## src/rtl/sum_accumulator.sv

```systemverilog
// Sums {carry,sum} beats into a group total. Total is valid from the closing-beat edge.
// in_ready is low while a total is held; the handoff cycle is a bubble.
module sum_accumulator #(
  parameter int BITS     = 8,
  parameter int BEATS    = 4,
  parameter int ACC_BITS = 12
) (
  input  logic                         clock,
  input  logic                         reset,
  input  logic                         in_valid,
  output logic                         in_ready,
  input  logic                         carry,
  input  logic [BITS-1:0]              sum,
  input  logic                         in_last,
  output logic                         out_valid,
  input  logic                         out_ready,
  output logic [ACC_BITS-1:0]          out_total,
  output logic [$clog2(BEATS+1)-1:0]   out_count,
  output logic                         out_overflow
);

  localparam int CW = $clog2(BEATS + 1);

  typedef enum logic {ACCUM, HOLD} state_t;

  state_t            state, state_nxt;
  logic [ACC_BITS-1:0] acc, acc_nxt;
  logic [CW-1:0]     count, count_nxt;
  logic              ovf, ovf_nxt;

  logic [ACC_BITS:0] beat_ext;
  logic [ACC_BITS:0] add_full;
  logic [CW-1:0]     count_inc;
  logic              accept;

  // one spare bit on the adder captures the wrap as the overflow flag
  assign beat_ext  = {{(ACC_BITS-BITS){1'b0}}, carry, sum};
  assign add_full  = {1'b0, acc} + beat_ext;
  assign count_inc = count + 1'b1;
  assign accept    = in_valid && in_ready;

  always_ff @(posedge clock or posedge reset) begin
    if (reset) begin
      state <= ACCUM;
      acc   <= '0;
      count <= '0;
      ovf   <= 1'b0;
    end else begin
      state <= state_nxt;
      acc   <= acc_nxt;
      count <= count_nxt;
      ovf   <= ovf_nxt;
    end
  end

  always_comb begin
    state_nxt = state;
    acc_nxt   = acc;
    count_nxt = count;
    ovf_nxt   = ovf;
    case (state)
      ACCUM: begin
        if (accept) begin
          acc_nxt   = add_full[ACC_BITS-1:0];
          ovf_nxt   = ovf | add_full[ACC_BITS];
          count_nxt = count_inc;
          if (in_last || (count_inc == CW'(BEATS)))
            state_nxt = HOLD;
        end
      end
      HOLD: begin
        if (out_ready) begin
          acc_nxt   = '0;
          count_nxt = '0;
          ovf_nxt   = 1'b0;
          state_nxt = ACCUM;
        end
      end
      default: state_nxt = ACCUM;
    endcase
  end

  // all outputs decode registered state only
  assign in_ready     = (state == ACCUM);
  assign out_valid    = (state == HOLD);
  assign out_total    = acc;
  assign out_count    = count;
  assign out_overflow = ovf;

endmodule

```

## config.mk

```make
export PLATFORM = asap7
export DESIGN_NAME = sum_accumulator
export DESIGN_NICKNAME = d
export VERILOG_FILES = /design/src/rtl/sum_accumulator.sv
export SDC_FILE = /design/constraint.sdc
export NUM_CORES = 1
export LEC_CHECK = 0
export ABC_AREA = 1
export ABC_CLOCK_PERIOD_IN_PS = 250
export BUFFER_PORTS_ARGS = -buffer_cell BUFx2_ASAP7_75t_R
export CAP_MARGIN = 20
export CORE_MARGIN = 3
export CORE_UTILIZATION = 40
export CORNER = TC
export DETAILED_ROUTE_END_ITERATION = 8
export SYNTH_ARGS = -nofsm -noshare
export SYNTH_HDL_FRONTEND = slang
export SYNTH_SLANG_ARGS = --single-unit
```

## constraint.sdc

```tcl
# times in ps, capacitances in fF
create_clock -name clock -period 250 [get_ports clock]
set_input_delay 12.5 -clock clock [delete_from_list [all_inputs] [get_ports clock]]
set_output_delay 12.5 -clock clock [all_outputs]
set_load 5 [all_outputs]
```

After elaboration in Yosys (flattened, before gate mapping):

Index checks and enable logic that the tools add are counted.
Widths: inputs -> output; s select.

* add/subtract/negate cells: 2
* multipliers: 0
* div/mod/pow operators: 0
* magnitude comparators: 0
* equal/unequal tests: 3
* shift-type cells: 0
* multiplexer cells: 13
* bitwise gates (word level): 2
* reductions and logical operators: 3

Operators with widths (count)
* $mux 12: 2
* $pmux 12 s2: 1
* $add 12x9->13: 1
* $mux 3: 2
* $pmux 3 s2: 1
* $mux 1: 5
* $pmux 1 s2: 2
* $add 3x1->3 const B: 1
* $eq 3x3->1 const B: 1
* $ne 2x1->1 const B: 1
* $ne 2x2->1 const B: 1
* $reduce_and 2->1: 1
* $logic_and 1x1->1: 1
* $logic_or 1x1->1: 1
* $not 1->1: 1
* $or 1x1->1: 1

* flip-flop bits (word level): 17
* latch bits: 0
* memory bits (writable): 0
* bits in read-only memories: 0
* bits of input ports: 14
* output and inout bits: 18
* logic and storage cells: 27
* memories kept: 0

Longest topological paths before layout:

Gate-level depths: netlist of run 1.

* word-level depth: 6
* depth in mapped cells: 11
* mapped depth without buffers: 11

Least setup slack after synthesis of run 1:

OpenSTA, ideal clock, no wires.

* path kind: flip-flop to flip-flop
* start point: register acc[0] (netlist: out_total[0])
* end point: register acc[8] (netlist: out_total[8])
* setup time: 27.7 ps
* data arrival time: 261.3 ps
* data required time: 222.3 ps
* setup slack: -39.0 ps
* stages on the path, launching flop included: 12
* path buffers: 0
* period minus slack after synthesis: 289.0 ps
* cell sequence: DFFASRHQNx1 -> INVx2 -> NAND2x1 -> INVx1 -> FAx1 -> INVx1 -> NAND3x1 -> NAND2x1 -> NAND2x1 -> NAND2x1 -> AND2x2 -> OAI22x1

* word-level cells in the longest chain between the ends: 3

RTL lines
* start: declaration: line 27 `logic [ACC_BITS-1:0] acc, acc_nxt;`
* start signal: assignment: line 50 `acc <= acc_nxt;`
* $add 12x9->13: line 38 `assign add_full = {1'b0, acc} + beat_ext;`
* $mux 12: line 63 `if (accept) begin`
* $pmux 12 s2: line 61 `case (state)`

Every way passes these cells. The select of a mux whose other input is x is not followed.
A chain may end at the register's enable or synchronous reset.

Final worst setup path of run 1:

Ends and elaborated chain as after synthesis.

==> impl_metrics.env, run 1 <==
export IMPL_ys_flop_type="DFFASRHQNx1"
export IMPL_place_ws_ps=-14.49
export IMPL_violations="setup timing"
export IMPL_ys_seq_area_share_pct=31.04
export IMPL_drt_m2_wl_um=185
export IMPL_drv_cap=0
export IMPL_dp_cells=279
export IMPL_synth_compound_area_share_pct=20.44
export IMPL_finalHoldViolations=0
export IMPL_grt_usage_pct=3.453
export IMPL_synth_cell_types=31
export IMPL_fillCellCount=268
export IMPL_clockBufferDepth=2
export IMPL_ys_async_sr_fraction_pct=100.0
export IMPL_slowest_stage="DFFASRHQNx1"
export IMPL_io_buffer_count=31
export IMPL_wl_um=493
export IMPL_drc=0
export IMPL_period_needed_ps=256.3
export IMPL_maxSlewViolCount=0
export IMPL_gp_congestion=0.5170
export IMPL_syn_avg_cell_area_um2=0.1243
export IMPL_worstPathArrival_ps=285
export IMPL_vias=1631
export IMPL_status="finished, violations left"
export IMPL_crit_required_ps=279
export IMPL_syn2layout_area_growth_pct=35.95
export IMPL_regToRegStartpoint="out_total[0]"
export IMPL_ff2ff_path_depth=11
export IMPL_holdPathEnd="out_valid"
export IMPL_floorplan_die_width_um=13.20
export IMPL_die_height_um=13.20
export IMPL_root_buffer="BUFx2"
export IMPL_clock_sinks=17
export IMPL_drive_gt1_share_pct=45.49
export IMPL_wl_m4_um=46
export IMPL_grt_pass1_vias=1543
export IMPL_rr_endpoint="out_total[8]"
export IMPL_crit_chain="INVx2 > NAND2x2 > INVx2 > FAx1 > INVx1 > NAND3x1 > NAND2x1 > NAND2x1 > NAND2x1 > AND2x2 > OAI22x1"
export IMPL_min_path_type="in -> reg"
export IMPL_crit_family="simple AND/OR/NAND/NOR gates"
export IMPL_cp_common_cell="NAND2x1"
export IMPL_antenna_left=0
export IMPL_worstSkewPairLatency_ps=46
export IMPL_multiInputGateArea_um2=12.68
export IMPL_synthSimpleGateAreaFrac_pct=30.06
export IMPL_grt_pass1_wl_um=769
export IMPL_syn_area_um2=20.76
export IMPL_place_hpwl_um=415.4
export IMPL_register_area_um2=6.444
export IMPL_cellPowerDensity_mw_per_mm2=25160
export IMPL_min_path_cells=3
export IMPL_synth_cells=167
export IMPL_num_antenna_cells=0
export IMPL_rows=25
export IMPL_max_freq_ghz=3.902
export IMPL_hp_start="in_last"
export IMPL_cp_slowest_stage_delay_ps=64
export IMPL_p_leak_nw=21.31
export IMPL_finalSetupViolations=3
export IMPL_post_drt_wl_per_cell_um=1.677
export IMPL_synth_comb_area_leader="simple AND/OR/NAND/NOR gates"
export IMPL_fin_hold_ws_ps=5.499
export IMPL_dpl_cell_area_um2=26.64
export IMPL_grt_max_degree=18
export IMPL_route_m3_wl_um=242
export IMPL_dieArea_um2=174.3
export IMPL_layout_commonest_cell="BUFx2"
export IMPL_numCtsBuffers=3
export IMPL_cp_buffers_inverters=3
export IMPL_critPathCaptureType="flop"
export IMPL_synth_warnings=1
export IMPL_coreArea_um2=48.11
export IMPL_final_area_um2=28.23
export IMPL_reg2reg_slack_ps=-6
export IMPL_fin_total_pwr_mw=0.7102
export IMPL_clock_skew_ps=3.353
export IMPL_fin_ws_ps=-6.290
export IMPL_cts_tree="done"
export IMPL_overflow=0
export IMPL_fin_cells=294
export IMPL_critPathLaunchType="flop"
export IMPL_rsz0062_at_grt="yes"
export IMPL_synth_adder_area_share_pct=2.247
export IMPL_critPathMaxFanout=2
export IMPL_ys_seq_elements=17
export IMPL_crit_start="out_total[0]"
export IMPL_synth_xor_area_share_pct=6.952
export IMPL_num_io_pins=32
export IMPL_slew_headroom_pct=49.81
export IMPL_critPathKind="reg -> reg"
export IMPL_start_util_pct=43.15
export IMPL_finalNetCount=260
export IMPL_worstMarginPinSlew_ps=160.6
export IMPL_viasPerCell=5.548
export IMPL_clkTransAtPathRegs_ps=33
export IMPL_period_share_pct=102.5
export IMPL_htree_levels=1
export IMPL_drt_pass1_iterations=2
export IMPL_mostFrequentLayoutCells="BUFx2, INVx1, NAND2x1, BUFx3"
export IMPL_drtIter0Drc=21
export IMPL_ir_drop_mv=4.000
-- power by group --
group / total (mW) / leakage, nW / internal [mW] / switching [mW]
Clock: 0.0573 / 0.512 / 0.0291 / 0.0281
Combinational: 0.505 / 18.1 / 0.220 / 0.284
Sequential: 0.148 / 2.74 / 0.116 / 0.0327
-- worst register-to-register path, stage by stage (launching register included) --
cell         delay (ps)
DFFASRHQNx1          64
INVx2                13
NAND2x2              15
INVx2                 9
FAx1                 20
INVx1                19
NAND3x1              22
NAND2x1              16
NAND2x1              14
NAND2x1              13
AND2x2               22
OAI22x1              11
-- how the worst max path moves through the flow --
| stage | end | slack [ps] | cells after the start |
|---|---|---|---|
| after floorplan | out_total[11] | -35 | 9 |
| after global placement | out_total[8] | -11 | 11 |
| after detailed placement | out_total[8] | -14 | 11 |
| after CTS | out_total[8] | -8 | 11 |
| after global routing | out_total[8] | -23 | 11 |
| final | out_total[8] | -6 | 11 |
-- final cells by class --
type	instances	share of cell area (%)
tie cells	17	2.634
flip-flops and latches	17	22.83
repair buffers	58	16.63
well taps	50	5.165
multi-input cells	113	44.94
inverters	35	6.302
clock buffers	4	1.498
-- Yosys cell counts, types with 3 or more instances --
cell type / number / area share, %
AOI21x1: 9 / 5.1
OA21x2: 5 / 2.5
INVx2: 7 / 2.0
NAND2x1: 26 / 11
OR3x1: 3 / 1.3
INVx1: 25 / 5.3
AND2x4: 5 / 3.5
OAI21x1: 9 / 5.1
AO21x1: 3 / 1.3
XOR2x2: 4 / 3.1
NOR2x1: 15 / 6.3
OAI22x1: 3 / 2.1
XNOR2x2: 5 / 3.9
OR2x2: 3 / 1.3
AND2x2: 5 / 2.1
AND3x1: 4 / 1.7
DFFASRHQNx1: 17 / 31
-- logic make-up (layout without fill, tap and decap cells) --
family,after synthesis,in the layout
adders and majority gates,3,3
xor gates and xnor gates,9,9
DFF,17,17
AOI/OAI and AO/OA,36,36
other,1,17
and+or+nand+nor,65,65
buffers and inverters,36,97
-- sequential cells by signal (all words and copies together) (netlist names) --
name          count
out_total        12
out_count         3
out_overflow      1
out_valid         1
-- per-stage QoR --
stage                     utilization, %  TNS (ps)
after floorplan                        -    -135.1
after global placement             55.36    -16.62
after detailed placement           55.36    -29.14
after global routing               58.67    -80.59
after CTS                          57.27    -13.97
final                              58.67    -11.19
-- metal layers --
layer / global-route usage [%] / share of wire, %
M2: 6.938 / 38
M3: 6.879 / 49
M4: 1.700 / 9.3
M5: 1.228 / 3.9
M6: 0 / 0
M7: 0 / 0
-- repair_timing --
item	in CTS	in global routing
hold buffers	3	0
endpoints found under the setup margin	6	9
hold endpoints to repair	15	0
setup buffers	3	5
resized for setup	1	5
pin swaps	13	16
No activity file was read; power rests on OpenSTA's default activity.
==> run 2: changes to the inputs <==
- ABC_AREA: 1 -> default
==> impl_metrics.env, run 2 <==
export IMPL_dpl_cell_area_um2=29.80
export IMPL_critPathCaptureType="flop"
export IMPL_ys_seq_area_share_pct=29.19
export IMPL_max_freq_ghz=2.880
export IMPL_cellPowerDensity_mw_per_mm2=23970
export IMPL_post_drt_wl_per_cell_um=1.789
export IMPL_place_hpwl_um=473.8
export IMPL_drive_gt1_share_pct=51.32
export IMPL_dieArea_um2=180.3
export IMPL_critPathLaunchType="flop"
export IMPL_ys_flop_type="DFFASRHQNx1"
export IMPL_critPathKind="reg -> reg"
export IMPL_regToRegStartpoint="out_total[0]"
export IMPL_worstPathArrival_ps=377
export IMPL_vias=1930
export IMPL_synth_adder_area_share_pct=3.897
export IMPL_drt_m2_wl_um=204
export IMPL_largest_register_ffs=12
export IMPL_clockBufferDepth=2
export IMPL_route_m3_wl_um=280
export IMPL_numCtsBuffers=3
export IMPL_clock_sinks=17
export IMPL_drt_pass1_iterations=3
export IMPL_p_leak_nw=23.59
export IMPL_period_needed_ps=347.2
export IMPL_floorplan_die_width_um=13.43
export IMPL_num_io_pins=32
export IMPL_wl_m4_um=59
export IMPL_gp_congestion=0.5534
export IMPL_place_ws_ps=-97.90
export IMPL_synth_common_cells="DFFASRHQNx1, INVx1, AO21x1"
export IMPL_min_path_cells=4
export IMPL_wl_um=567
export IMPL_cp_endpoint="out_total[10]"
export IMPL_root_buffer="BUFx2"
export IMPL_ys_async_sr_fraction_pct=100.0
export IMPL_synthSimpleGateAreaFrac_pct=23.51
export IMPL_fin_cells=317
export IMPL_fin_total_pwr_mw=0.7436
export IMPL_slew_headroom_pct=53.05
export IMPL_layout_commonest_cell="BUFx3"
export IMPL_syn_avg_cell_area_um2=0.1298
export IMPL_rsz0062_at_grt="yes"
export IMPL_finalNetCount=281
export IMPL_crit_start="out_total[0]"
export IMPL_yosys_area_top_type="DFFASRHQNx1"
export IMPL_overflow=0
export IMPL_synth_compound_area_share_pct=27.21
export IMPL_final_area_um2=31.03
export IMPL_coreArea_um2=51.93
export IMPL_htree_levels=1
export IMPL_drc=0
export IMPL_drv_cap=0
export IMPL_fin_hold_ws_ps=6.260
export IMPL_status="finished, violations left"
export IMPL_start_util_pct=42.50
export IMPL_clkTransAtPathRegs_ps=37
export IMPL_worstSkewPairLatency_ps=47
export IMPL_grt_max_degree=18
export IMPL_yosys_top_cells_area="DFFASRHQNx1, XNOR2x2, AO21x1, AND2x2, AND3x1"
export IMPL_antenna_left=0
export IMPL_multiInputGateArea_um2=14.17
export IMPL_grt_pass1_vias=1861
export IMPL_rr_endpoint="out_total[10]"
export IMPL_ir_drop_mv=4.201
export IMPL_reg2reg_slack_ps=-97
export IMPL_crit_required_ps=279
export IMPL_die_height_um=13.43
export IMPL_viasPerCell=6.088
export IMPL_syn2layout_area_growth_pct=40.56
export IMPL_drtIter0Drc=79
export IMPL_io_buffer_count=31
export IMPL_synth_warnings=1
export IMPL_period_share_pct=138.9
export IMPL_num_antenna_cells=0
export IMPL_synth_top_area_share_pct=29.19
export IMPL_ys_seq_elements=17
export IMPL_synth_xor_area_share_pct=8.785
export IMPL_maxSlewViolCount=0
export IMPL_fin_ws_ps=-97.21
export IMPL_finalHoldViolations=0
export IMPL_clock_skew_ps=5.413
export IMPL_violations="setup timing"
export IMPL_worstMarginPinSlew_ps=150.2
export IMPL_mostFrequentLayoutCells="BUFx3, BUFx2, INVx1, DFFASRHQNx1, TIEHIx1"
export IMPL_ff2ff_path_depth=10
export IMPL_rows=26
export IMPL_grt_usage_pct=3.817
export IMPL_grt_pass1_wl_um=909
export IMPL_finalSetupViolations=11
export IMPL_min_path_type="in -> reg"
export IMPL_cts_tree="done"
export IMPL_syn_area_um2=22.07
export IMPL_dp_cells=305
export IMPL_synth_cell_types=39
export IMPL_synth_comb_area_leader="compound AO/OA/AOI/OAI gates"
export IMPL_fillCellCount=300
export IMPL_register_area_um2=6.444
export IMPL_critPathMaxFanout=4
export IMPL_synth_cells=170
==> run 2: critical path, cell delays in order (launching register included) <==
cell and delay (ps):
DFFASRHQNx1 71, INVx2 18, AND2x4 21, FAx1 19, INVx1 14, MAJx2 26
AOI211x1 23, OA211x2 38, OR5x1 49, OR3x1 37, NAND2x2 12
==> run 2: stage by stage <==
| stage | utilization, % | setup TNS (ps) |
|---|---|---|
| floorplan | - | -633.0 |
| global placement | 57.38 | -558.0 |
| detailed placement | 57.38 | -574.6 |
| CTS | 59.46 | -600.7 |
| global route | 59.74 | -676.2 |
| finish | 59.74 | -580.8 |
==> run 2: where the power goes <==
group / switching (mW) / internal, mW / leakage (nW)
combinational: 0.267 / 0.269 / 20.3
clock: 0.0289 / 0.0291 / 0.512
sequential: 0.0339 / 0.116 / 2.77
==> run 2: final cells by class <==
class,count,share of cell area (%)
multi-input cells,123,45.68
repair buffers,78,20.49
tie cells,17,2.397
flip-flops and latches,17,20.77
inverters,26,4.417
clock buffers,4,1.363
well taps,52,4.887
==> run 2: cell families (layout without fill, tap and decap cells) <==
group,Yosys count,after routing
other,1,17
AND/OR/NAND/NOR,54,54
adder cells (fa/ha/maj),6,6
XOR/XNOR,12,12
buffers and inverters,29,108
flip-flops,17,17
AO/OA/AOI/OAI,51,51
==> run 2: layer usage <==
| metal | vias to the layer above | part of all wire, % | track usage (%) |
|---|---|---|---|
| M1 | 772 | - | - |
| M2 | 1049 | 36 | 7.922 |
| M3 | 91 | 49 | 7.651 |
| M4 | 18 | 10 | 1.778 |
| M5 | 0 | 3.9 | 1.115 |
| M6 | 0 | 0 | 0 |
| M7 | - | 0 | 0 |
==> run 2: how the worst min path moves through the flow <==
stage,start,endpoint,slack (ps)
after floorplan,out_ready,out_valid,25
after global placement,out_ready,out_valid,48
after detailed placement,out_ready,out_valid,48
after CTS,sum[0],out_total[0],5
after global routing,sum[0],out_total[0],6
final,sum[0],out_total[0],6
==> run 2: repair_timing <==
item                                   4_1_cts  5_1_grt
setup buffers                                2        1
endpoints found under the hold margin       14        0
setup endpoints to repair                   10       10
pin swaps                                   15       11
cloned                                       0        0
gates resized for setup                      2        1
hold buffers                                 5        0
==> run 3: changes to the inputs <==
- CORE_UTILIZATION: 40 -> 50
- PLACE_DENSITY: default -> 0.77
==> impl_metrics.env, run 3 (synthesized netlist as in run 2, its figures left out) <==
export IMPL_status="finished, violations left"
export IMPL_violations="setup timing"
export IMPL_tns_ps=-718.8
export IMPL_worstSkewPairLatency_ps=46
export IMPL_rows=23
export IMPL_clkTransAtPathRegs_ps=34
export IMPL_internal_power_mw=0.4096
export IMPL_max_freq_ghz=2.849
export IMPL_post_drt_wl_per_cell_um=1.864
export IMPL_drc=0
export IMPL_drt_m2_wl_um=186
export IMPL_finalNetCount=279
export IMPL_slowest_stage="DFFASRHQNx1"
export IMPL_dieArea_um2=159.9
export IMPL_grt_pass1_wl_um=930
export IMPL_maxSlewViolCount=0
export IMPL_period_share_pct=140.4
export IMPL_top_layer_used="M5"
export IMPL_antenna_left=0
export IMPL_crit_chain="INVx2 > AND2x4 > FAx1 > INVx1 > MAJx2 > AOI211x1 > OA211x2 > OR5x1 > OR3x1 > NAND2x2"
export IMPL_swShare_pct=44.80
export IMPL_die_height_um=12.64
export IMPL_rsz0062_at_grt="yes"
export IMPL_fin_hold_ws_ps=3.026
export IMPL_route_m3_wl_um=296
export IMPL_start_util_pct=53.96
export IMPL_cellPowerDensity_mw_per_mm2=24230
export IMPL_power_frac_comb_pct=72.2
export IMPL_critPathMaxFanout=4
export IMPL_crit_start="out_total[0]"
export IMPL_critPathCaptureType="flop"
export IMPL_slew_headroom_pct=52.81
export IMPL_clockBufferDepth=2
export IMPL_cp_endpoint="out_total[10]"
export IMPL_dp_cells=299
export IMPL_period_needed_ps=351.0
export IMPL_vias=2042
export IMPL_rr_endpoint="out_total[10]"
export IMPL_crit_family="simple AND/OR/NAND/NOR gates"
export IMPL_drtIter0Drc=48
export IMPL_gp_congestion=0.5074
export IMPL_crit_required_ps=279
export IMPL_place_ws_ps=-96.03
export IMPL_fin_ws_ps=-101.0
export IMPL_drive_gt1_share_pct=50.95
export IMPL_clock_skew_ps=4.290
export IMPL_pwr_share_seq_pct=20.2
export IMPL_clock_sinks=17
export IMPL_num_antenna_cells=0
export IMPL_worstPathArrival_ps=380
export IMPL_dpl_cell_area_um2=29.63
export IMPL_worstMarginPinSlew_ps=151.0
export IMPL_grt_max_degree=18
export IMPL_finalSetupViolations=10
export IMPL_htree_levels=1
export IMPL_min_path_type="in -> reg"
export IMPL_place_hpwl_um=480.1
export IMPL_wl_m4_um=60
export IMPL_worst_path_stages=10
export IMPL_wl_um=576
export IMPL_final_area_um2=30.63
export IMPL_drt_pass1_iterations=4
export IMPL_p_leak_nw=23.26
export IMPL_cp_slowest_stage_delay_ps=71
export IMPL_reg2reg_slack_ps=-101
export IMPL_numCtsBuffers=3
export IMPL_largest_register_ffs=12
export IMPL_finalHoldViolations=0
export IMPL_mostFrequentLayoutCells="BUFx3, BUFx2, INVx1, DFFASRHQNx1, TIEHIx1"
export IMPL_layout_commonest_cell="BUFx3"
export IMPL_grt_usage_pct=4.361
export IMPL_ir_drop_mv=7.892
export IMPL_p_sw_mw=0.3325
export IMPL_grt_pass1_vias=1959
export IMPL_critPathLaunchType="flop"
export IMPL_utilization_pct=74.88
export IMPL_ff2ff_path_depth=10
export IMPL_root_buffer="BUFx2"
export IMPL_regToRegStartpoint="out_total[0]"
export IMPL_viasPerCell=6.608
export IMPL_num_io_pins=32
export IMPL_fin_cells=309
export IMPL_overflow=0
export IMPL_clkPwrFrac_pct=7.6
export IMPL_coreArea_um2=40.91
export IMPL_syn2layout_area_growth_pct=38.77
export IMPL_cp_buffers_inverters=2
export IMPL_drv_cap=0
export IMPL_fin_total_pwr_mw=0.7422
export IMPL_io_buffer_count=31
export IMPL_critPathKind="reg -> reg"
export IMPL_cts_tree="done"
export IMPL_floorplan_die_width_um=12.64
run 3: changes by cell type in the layout (fill, tap and decap cells not counted), sizes merged:
cell  before  now
BUF       82   80
run 3: how the worst min path moves through the flow:
stage	startpoint	end	slack, ps	cells after the start
4_1_cts	in_valid	out_count[0]	1	3
3_5_place_dp	out_ready	out_valid	47	3
5_1_grt	in_valid	out_count[0]	3	3
2_1_floorplan	out_ready	out_valid	25	2
3_3_place_gp	out_ready	out_valid	47	3
6_report	in_valid	out_count[0]	3	3
run 3: worst register-to-register path, stage delays in order (launching register included):
cell	delay (ps)
DFFASRHQNx1	71
INVx2	19
AND2x4	21
FAx1	20
INVx1	16
MAJx2	27
AOI211x1	24
OA211x2	39
OR5x1	48
OR3x1	38
NAND2x2	12
run 3: final cells by class:
| cell class | count | area (um^2) |
|---|---|---|
| Sequential cell | 17 | 6.444 |
| Multi-Input combinational cell | 123 | 14.17 |
| Inverter | 26 | 1.371 |
| Timing Repair Buffer | 76 | 6.138 |
| Clock buffer | 4 | 0.4228 |
| Fill cell | 214 | 10.28 |
| Tap cell | 46 | 1.341 |
| Tie cell | 17 | 0.7436 |
run 3: metal layers:
layer	vias up	track usage, %
M5	0	1.645
M3	117	9.395
M2	1132	8.319
M4	26	1.692
M6	0	0
M7	-	0
M1	767	-
run 3: power by group through the flow:
stage | clock network [mW] | logic (mW) | registers (mW)
floorplan | 0 | 0.349 | 0.160
global placement | 0 | 0.510 | 0.151
detailed placement | 0 | 0.519 | 0.152
CTS | 0.0572 | 0.539 | 0.150
global route | 0.0594 | 0.560 | 0.152
finish | 0.0565 | 0.536 | 0.150
run 3: repair_timing:
item                                    CTS  global route
hold buffers                              4             0
endpoints found under the setup margin   10            11
gates resized for setup                   3             0
setup buffers                             3             2
endpoints found under the hold margin    20             0
pin swaps                                10             3
